===== config.mk =====
export PLATFORM = ihp-sg13g2
export DESIGN_NAME = alu_arbiter
export DESIGN_NICKNAME = d
export VERILOG_FILES = /design/src/rtl/alu_arbiter.sv
export SDC_FILE = /design/constraint.sdc
export NUM_CORES = 1
export LEC_CHECK = 0
export ABC_AREA = 1
export BUFFER_PORTS_ARGS = -buffer_cell sg13g2_buf_2
export CAP_MARGIN = 20
export CORE_UTILIZATION = 30
export CTS_BUF_LIST = sg13g2_buf_8
export DETAILED_ROUTE_END_ITERATION = 6
export GPL_TIMING_DRIVEN = 0
export SYNTH_ARGS = -nofsm -noshare
export SYNTH_HDL_FRONTEND = slang
export SYNTH_SLANG_ARGS = --single-unit

===== constraint.sdc =====
create_clock -name clk -period 1.2 [get_ports clk]
set_input_delay 0.12 -clock clk [delete_from_list [all_inputs] [get_ports clk]]
set_output_delay 0.12 -clock clk [all_outputs]
set_load 0.02 [all_outputs]

===== src/rtl/alu_arbiter.sv =====
// Two-requester front end for the shared RV32I ALU: arbitrate, register operands,
// run the ALU for one cycle, and return the registered result to the winner.
module alu_arbiter #(
  parameter int PRIO_FIXED = 0
) (
  input  logic        clk,
  input  logic        rst,
  input  logic        req0_vld,
  output logic        req0_rdy,
  input  logic [31:0] req0_a,
  input  logic [31:0] req0_b,
  input  logic [2:0]  req0_opc,
  input  logic        req1_vld,
  output logic        req1_rdy,
  input  logic [31:0] req1_a,
  input  logic [31:0] req1_b,
  input  logic [2:0]  req1_opc,
  output logic        rsp0_vld,
  input  logic        rsp0_rdy,
  output logic [31:0] rsp0_rslt,
  output logic        rsp0_zr,
  output logic        rsp1_vld,
  input  logic        rsp1_rdy,
  output logic [31:0] rsp1_rslt,
  output logic        rsp1_zr,
  output logic [31:0] alu_a,
  output logic [31:0] alu_b,
  output logic [2:0]  alu_opc,
  input  logic [31:0] alu_rslt,
  input  logic        alu_zr,
  output logic [1:0]  dbg_state
);

  // Handshakes: a transfer happens on a rising clk edge where both vld and rdy
  // are high; vld must not drop, and its payload must not change, until then.

  typedef enum logic [1:0] {
    IDLE = 2'd0,
    EXEC = 2'd1,
    RESP = 2'd2
  } state_t;

  state_t      state;
  state_t      state_nx;
  logic        owner;
  logic        last;
  logic [31:0] opa;
  logic [31:0] opb;
  logic [2:0]  opc;
  logic [31:0] rslt;
  logic        zr;
  logic        gnt_vld;
  logic        gnt_id;
  logic        rsp_ack;

  // Grants are offered only in IDLE and never while reset is being applied.
  always_comb begin
    gnt_vld = 1'b0;
    gnt_id  = 1'b0;
    if (state == IDLE && !rst) begin
      if (req0_vld && req1_vld) begin
        gnt_vld = 1'b1;
        gnt_id  = (PRIO_FIXED != 0) ? 1'b0 : ~last;
      end else if (req0_vld) begin
        gnt_vld = 1'b1;
        gnt_id  = 1'b0;
      end else if (req1_vld) begin
        gnt_vld = 1'b1;
        gnt_id  = 1'b1;
      end
    end
  end

  assign rsp_ack = owner ? rsp1_rdy : rsp0_rdy;

  always_comb begin
    state_nx = state;
    case (state)
      IDLE:    if (gnt_vld) state_nx = EXEC;
      EXEC:    state_nx = RESP;
      RESP:    if (rsp_ack) state_nx = IDLE;
      default: state_nx = IDLE;
    endcase
  end

  always_ff @(posedge clk) begin
    if (rst) begin
      state <= IDLE;
      owner <= 1'b0;
      last  <= 1'b1;
      opa   <= 32'd0;
      opb   <= 32'd0;
      opc   <= 3'd0;
      rslt  <= 32'd0;
      zr    <= 1'b0;
    end else begin
      state <= state_nx;
      if (gnt_vld) begin
        opa   <= gnt_id ? req1_a : req0_a;
        opb   <= gnt_id ? req1_b : req0_b;
        opc   <= gnt_id ? req1_opc : req0_opc;
        owner <= gnt_id;
        last  <= gnt_id;
      end
      if (state == EXEC) begin
        rslt <= alu_rslt;
        zr   <= alu_zr;
      end
    end
  end

  assign req0_rdy  = gnt_vld && !gnt_id;
  assign req1_rdy  = gnt_vld && gnt_id;
  assign rsp0_vld  = (state == RESP) && !owner && !rst;
  assign rsp1_vld  = (state == RESP) && owner && !rst;
  assign rsp0_rslt = rslt;
  assign rsp1_rslt = rslt;
  assign rsp0_zr   = zr;
  assign rsp1_zr   = zr;
  assign alu_a     = opa;
  assign alu_b     = opb;
  assign alu_opc   = opc;
  assign dbg_state = state;

endmodule


==> key figures, run 1 <==
Outcome
  – Outcome: complete, but fails checks
  – Failing checks: fanout limit

Route
  – Final WL: 31.7 mm
  – Wire per inst: about 26 µm
  – DRC: 0
  – Routed Antenna Nets: 0
  – Vias per Instance: 4.70
  – 1st-pass router iterations: 4
  – Vias: around 5700
  – DRT iter0 DRCs: 211

Clocking
  – Skew-Pair Late Insertion Delay: 0.24 ns
  – Clock tree from TritonCTS: built
  – Worst-path clk slew: roughly 0.030 ns
  – Longest Clk Path Bufs: 2
  – CTS Buf Count: 17
  – Root buffer cell: buf_8
  – H-tree levels: 4
  – CTS Hold Bufs: 0
  – Clk sinks: between 100 and 150

GRT
  – Grt Metal3 use: 0.147
  – First-pass GRT wire length: ~45 mm
  – Pin count of the biggest net entering global routing: 17
  – GRT busiest layer: Metal2
  – GR Overflow Total: 0
  – Metal2 Use GR: 0.196
  – Vias in the first global route: ~6100
  – Initial antenna violation count: 0
  – GRT Overall Usage: 0.0847
  – Metal4 usage: 0

Pwr
  – Pwr Density: ~580 nW/µm²
  – Sw Share: 0.220
  – P_sw: 2.01 mW
  – Combinational Power Share: 0.217
  – Peak supply drop: about 11 mV
  – Clock share of power: 0.215
  – Leak pwr: roughly 1200 nW
  – Sequential share of power: 0.567
  – Pint: between 7 and 8 mW

Job
  – Max-cap viol count: 0

Placed design
  – Placed cell count: 1177
  – PortBufs: around 310
  – Final GP Congestion: 0.612
  – Detail Placement HPWL: 26.0 mm

Setup path
  – CP Max Fanout: 4
  – Crit path cell chain: nor3_2 > buf_8 > nand3_1 > buf_8 > buf_16 > buf_16 > inv_8 > buf_16
  – FF-to-FF Start: dbg_state[1]
  – Crit-path most repeated cell: buf_16
  – Worst path arrival time: between 1 and 1.5 ns
  – Crit path buffers/inverters: 6
  – Data required, critical path: 1.08 ns
  – Slowest cell delay on critical path: roughly 0.19 ns
  – Critical Path Sink Type: primary output
  – Setup CP Type: reg -> out
  – Critical-path top delay cell: dfrbpq_2
  – CP Launch Point: dbg_state[1]
  – Cell family with the largest share of critical-path delay: buffers and inverters
  – Worst Setup Start Kind: flip-flop

Layout
  – Nets: 1386
  – Sequential cell area: between 5000 and 6000 µm²
  – Ant diodes: 0
  – # fillers: 2112
  – Area delta synth->final: 52.3%
  – Core Util, Final: 0.468
  – Multi-input gate area: ~4300 µm²
  – Non-filler cells, final: 1219
  – Share of cells above drive strength 1: 0.399

Floorplanning
  – DIE WIDTH: between 200 and 250 µm
  – Core area: between 30000 and 40000 µm²
  – Starting Density: 0.307
  – Tapcell count: 0
  – Num rows: 48
  – Full die area: a little under 50000 µm²
  – # IOs: between 300 and 400
  – Die Ht: approximately 220 µm

Logic synthesis
  – Post-Synthesis Cells: between 700 and 800
  – Seq cells post-synth: 104
  – Warnings from Yosys: 1
  – Most common cell in the netlist: nand2_1
  – Cell variety after synth: 19
  – Synth top cells by count: nand2_1 (139), dfrbpq_1 (104), nor2b_1 (96)
  – Main combinational cell family by area after synthesis: simple AND/OR/NAND/NOR gates
  – Mean Syn Cell Area: around 14 µm²
  – Area contributors post-synth: dfrbpq_1 (49%), nand2_1 (9.8%), nor2b_1 (8.5%)
  – Ys flop type: dfrbpq_1
  – Mapped Area: 10300 µm²
  – Post-synthesis xor/xnor area fraction: 0
  – Simple logic cell fraction of the synthesized area: 0.344
  – Complex-gate fraction of the synthesized area: 0.0631
  – Sequential share of the synthesized area: 0.495
  – Mux cell area share after synthesis: 0
  – Synth top area share: 0.495
  – Cell taking the most area after synthesis: dfrbpq_1

Timing
  – Setup Viol. Count Final: 0
  – Worst-case clock skew: between 0.009 and 0.01 ns
  – Slew Limit Fails: 0
  – Slew margin rel.: 0.907
  – Max-fanout violation count: 1
  – RSZ-0062 raised after global routing: true
  – Final Hold Vio Count: 0
  – Min Tclk post-route: approximately 1.2 ns
  – Worst-Margin Slew: approximately 0.23 ns
  – Max Freq: 0.838 GHz
  – Final period utilization: 0.994

Min path
  – Hold_sp: rst
  – Worst hold-check path type: in -> reg
-- registers in the layout, summed over array words and instances (netlist names) --
register / flops
alu_a: 32
alu_b: 32
alu_opc: 3
dbg_state: 2
last: 1
owner: 1
rsp0_rslt: 32
rsp0_zr: 1
-- cells by family after synthesis --
| kind of cell | Yosys count |
|---|---|
| AOI/OAI and AO/OA | 71 |
| buffers and inverters | 125 |
| DFF | 104 |
| other | 1 |
| and+or+nand+nor | 416 |
-- cell usage in the layout (no fill, tap or decap) --
cell / count
a21oi_1: 35
nand3_1: 69
buf_8: 39
nor2b_2: 48
nor2_2: 17
nand2b_1: 1
nand2_2: 17
dfrbpq_1: 102
nand2_1: 123
dfrbpq_2: 2
nor3_2: 1
buf_1: 76
buf_2: 335
tiehi: 104
buf_16: 11
inv_1: 48
a21oi_2: 1
nor3_1: 1
nor2b_1: 86
o21ai_1: 35
inv_8: 1
buf_4: 12
nor2_1: 53
inv_2: 2
-- power groups by stage --
stage / registers, mW / logic [mW] / clock network (mW)
2_1_floorplan: 5.34 / 0.778 / 0
3_3_place_gp: 5.20 / 1.60 / 0
3_5_place_dp: 5.22 / 1.68 / 0
4_1_cts: 5.17 / 1.82 / 2.03
5_1_grt: 5.19 / 2.14 / 2.16
6_report: 5.17 / 1.98 / 1.96
-- stage by stage --
stage	area [µm²]	power (mW)	hold WS (ns)	setup WS [ns]	TNS, ns
final	15700	9.11	0.0381	0.00660	0
after global routing	15700	9.49	0.0106	-0.0727	-1.40
after CTS	15100	9.02	0.00800	-0.163	-1.96
after detailed placement	14200	6.90	0.275	-0.441	-14.10
after global placement	13900	6.81	0.275	-0.0261	-0.0261
after floorplan	11000	6.12	0.173	0.185	0
-- timing repair --
item                                    4_1_cts  5_1_grt
setup buffers                                12        7
resized for setup                            70       92
pin swaps                                     4       14
endpoints found under the setup margin       90       82
-- path summary, 6_finish.rpt --
check,cells past startpoint,end,slack (ns)
worst max-delay path,8,req0_rdy,0.007
worst min-delay path,2,dbg_state[1],0.04
worst max register to register,11,alu_b[20],0.007
worst min register to register,2,rsp0_rslt[18],0.34
-- per-layer routing --
metal	routed length, µm	vias up
Metal1	-	3190
Metal2	16200	2492
Metal3	15200	53
Metal4	362	0
Metal5	0	-
-- area by class of cell --
type	count	share of cell area
timing repair buffer	374	0.243
tie	104	0.0481
sequential	104	0.325
inverter	43	0.0160
multi-input combinational	487	0.277
buffer	82	0.0624
clock inverter	8	0.00278
clock buffer	17	0.0256
-- worst register-to-register path: stages (launching register included) --
cell	delay (ns)
dfrbpq_2	0.19
nor3_2	0.11
buf_8	0.10
nand3_1	0.10
buf_8	0.11
buf_16	0.08
buf_1	0.08
buf_8	0.08
buf_8	0.09
nor2b_2	0.05
nor2_2	0.04
nor2b_2	0.05
Note: power is estimated with default switching activity, not from simulation.
==> inputs of run 2 (changes only) <==
--- a/config.mk
+++ b/config.mk
@@ -8,10 +8,12 @@
 export ABC_AREA = 1
 export BUFFER_PORTS_ARGS = -buffer_cell sg13g2_buf_2
 export CAP_MARGIN = 20
+export CORE_ASPECT_RATIO = 1.1
 export CORE_UTILIZATION = 30
 export CTS_BUF_LIST = sg13g2_buf_8
 export DETAILED_ROUTE_END_ITERATION = 6
 export GPL_TIMING_DRIVEN = 0
+export HOLD_SLACK_MARGIN = 0.06
 export SYNTH_ARGS = -nofsm -noshare
 export SYNTH_HDL_FRONTEND = slang
 export SYNTH_SLANG_ARGS = --single-unit
==> run 2 against run 1 <==
The flow finishes with violations (fanout limit, setup timing). Routed wire length rose by 2.4%. Hold slack improved by 0.079 ns. Clock-buffer cell count did not move. Clock power barely moved. Critical path depth rose by 5. Sequential power barely moved. Sequential share of layout area fell by 1.7 points. Largest power group unchanged. Final cell count rose by 3.0%. First-iteration DRC count rose by 15%. Clock skew fell by 0.0020 ns. Register-to-register slack barely moved.
==> key figures, run 2 (same netlist as run 1, synthesis figures left out) <==
Placed design
  – PortBufs: between 300 and 400
  – Detail Placement HPWL: roughly 26 mm
  – Setup WS pre-CTS: -0.453 ns
  – Placed cell count: 1177
  – Final GP Congestion: between 0.6 and 0.7

Route
  – Final WL: about 32 mm
  – 1st-pass router iterations: 4
  – DRC: 0
  – Vias per Instance: approximately 4.7
  – DRT iter0 DRCs: between 200 and 250
  – Vias: 5965
  – Routed Antenna Nets: 0
  – Wire per inst: ~26 µm

Floorplanning
  – Full die area: 48500 µm²
  – Core area: roughly 34000 µm²
  – Tapcell count: 0
  – Die Ht: between 200 and 250 µm
  – Num rows: 51
  – # IOs: between 300 and 400
  – DIE WIDTH: about 210 µm
  – Starting Density: 0.303

Timing
  – Final period utilization: 1.01
  – Max Freq: roughly 0.83 GHz
  – Min Hold Slack: 0.117 ns
  – Fin worst setup slack: -0.00648 ns
  – Setup Viol. Count Final: 4
  – Worst-case clock skew: just under 0.008 ns
  – Min Tclk post-route: between 1 and 1.5 ns
  – Slew Limit Fails: 0
  – Worst-Margin Slew: between 0.2 and 0.25 ns
  – Max-fanout violation count: 1
  – Setup_tns: -0.0165 ns
  – Slew margin rel.: 0.918
  – RSZ-0062 raised after global routing: true
  – Final Hold Vio Count: 0

Pwr
  – Peak supply drop: 15.0 mV
  – Leak pwr: between 1000 and 1500 nW
  – Pwr Density: roughly 560 nW/µm²

Layout
  – # fillers: just over 2000
  – Area delta synth->final: 61.0%
  – Commonest non-fill, non-tap cell in the layout: buf_2
  – Non-filler cells, final: between 1000 and 1500
  – Core Util, Final: 0.488
  – Nets: 1423
  – Commonest cells after routing, fill and taps aside: buf_2 (332), nand2_1 (109), tiehi (104)
  – Share of cells above drive strength 1: 0.411
  – Ant diodes: 0

Job
  – Max-cap viol count: 0

Setup path
  – Worst Setup Start Kind: flip-flop
  – Worst path arrival time: 1.33 ns
  – CP Max Fanout: 8
  – Data required, critical path: about 1.3 ns
  – Critical Path Sink Type: flip-flop
  – Setup CP Type: reg -> reg
  – R2r setup slk: -0.006 ns

GRT
  – First-pass GRT wire length: approximately 47 mm
  – GR Overflow Total: 0
  – Pin count of the biggest net entering global routing: 17
  – GRT Overall Usage: 0.0878
  – Initial antenna violation count: 0
  – Vias in the first global route: approximately 6400

Clocking
  – H-tree levels: 4
  – Longest Clk Path Bufs: 2
  – CTS Buf Count: 17
  – Skew-Pair Late Insertion Delay: about 0.24 ns
  – Worst-path clk slew: 0.03 ns
  – Clk sinks: 104
  – Root buffer cell: buf_8
  – Clock tree from TritonCTS: built

Outcome
  – Outcome: complete, but fails checks
  – Failing checks: fanout limit, setup timing

Min path
  – Worst hold-check path type: in -> reg
==> run 2: cell types whose count changed in the layout (fill, tap and decap cells not counted), moves of 5 or more <==
| cell | previous run | this run |
|---|---|---|
| dlygate4sd3_1 | 0 | 34 |
| nand2_1 | 123 | 109 |
| nand2_2 | 17 | 31 |
| nor2b_1 | 86 | 79 |
| nor2b_2 | 48 | 55 |
| buf_16 | 11 | 17 |
| nor2_1 | 53 | 48 |
| nor2_2 | 17 | 22 |
==> run 2: final cells by class <==
type,count,area (µm²),share of cell area
inverter,43,249,0.0150
tie,104,755,0.0455
buffer,79,963,0.0581
clock inverter,8,43.5,0.00263
clock buffer,17,401,0.0242
timing repair buffer,414,4620,0.279
sequential,104,5100,0.308
multi-input combinational,487,4440,0.268
==> run 2: stage by stage <==
| step | total power [mW] | area, µm² |
|---|---|---|
| 3_3_place_gp | 6.80 | 13900 |
| 6_report | 9.29 | 16600 |
| 4_1_cts | 9.12 | 15800 |
| 5_1_grt | 9.67 | 16600 |
| 2_1_floorplan | 6.12 | 11000 |
| 3_5_place_dp | 6.89 | 14200 |
==> run 2: path summary, 6_finish.rpt <==
path | startpoint | endpoint | cells past startpoint
worst max register to register | dbg_state[1] | alu_b[30] | 13
worst max-delay path | dbg_state[1] | alu_b[30] | 13
worst min register to register | last | last | 2
worst min-delay path | req0_a[8] | alu_a[8] | 4
==> run 2: power by group <==
| group | total (mW) | internal, mW | switching, mW |
|---|---|---|---|
| Combinational | 2.15 | 1.12 | 1.03 |
| Clock | 1.97 | 1.05 | 0.909 |
| Sequential | 5.17 | 5.05 | 0.114 |
==> run 2: critical path, cell delays in order, from the launching register on <==
cell and delay [ns]:
dfrbpq_2 0.19, nor3_2 0.12, buf_8 0.11, buf_8 0.07
nand2_2 0.05, buf_8 0.09, buf_16 0.07, buf_16 0.07
buf_16 0.07, buf_16 0.08, nand2_2 0.03, nand2_2 0.05
nor2_2 0.06, nor2b_2 0.03
==> run 2: timing repair <==
item,in CTS,in global routing
resized for setup,81,125
setup buffers,12,15
hold buffers,34,0
endpoints found under the setup margin,90,88
endpoints found under the hold margin,34,0
pin swaps,5,22
cloned,0,0
==> run 2: per-layer routing <==
layer / track usage / up-vias / wire length [µm]
Metal5: 0 / - / 0
Metal4: 0 / 0 / 265
Metal3: 0.145 / 70 / 14900
Metal2: 0.214 / 2643 / 17300
Metal1: - / 3252 / -
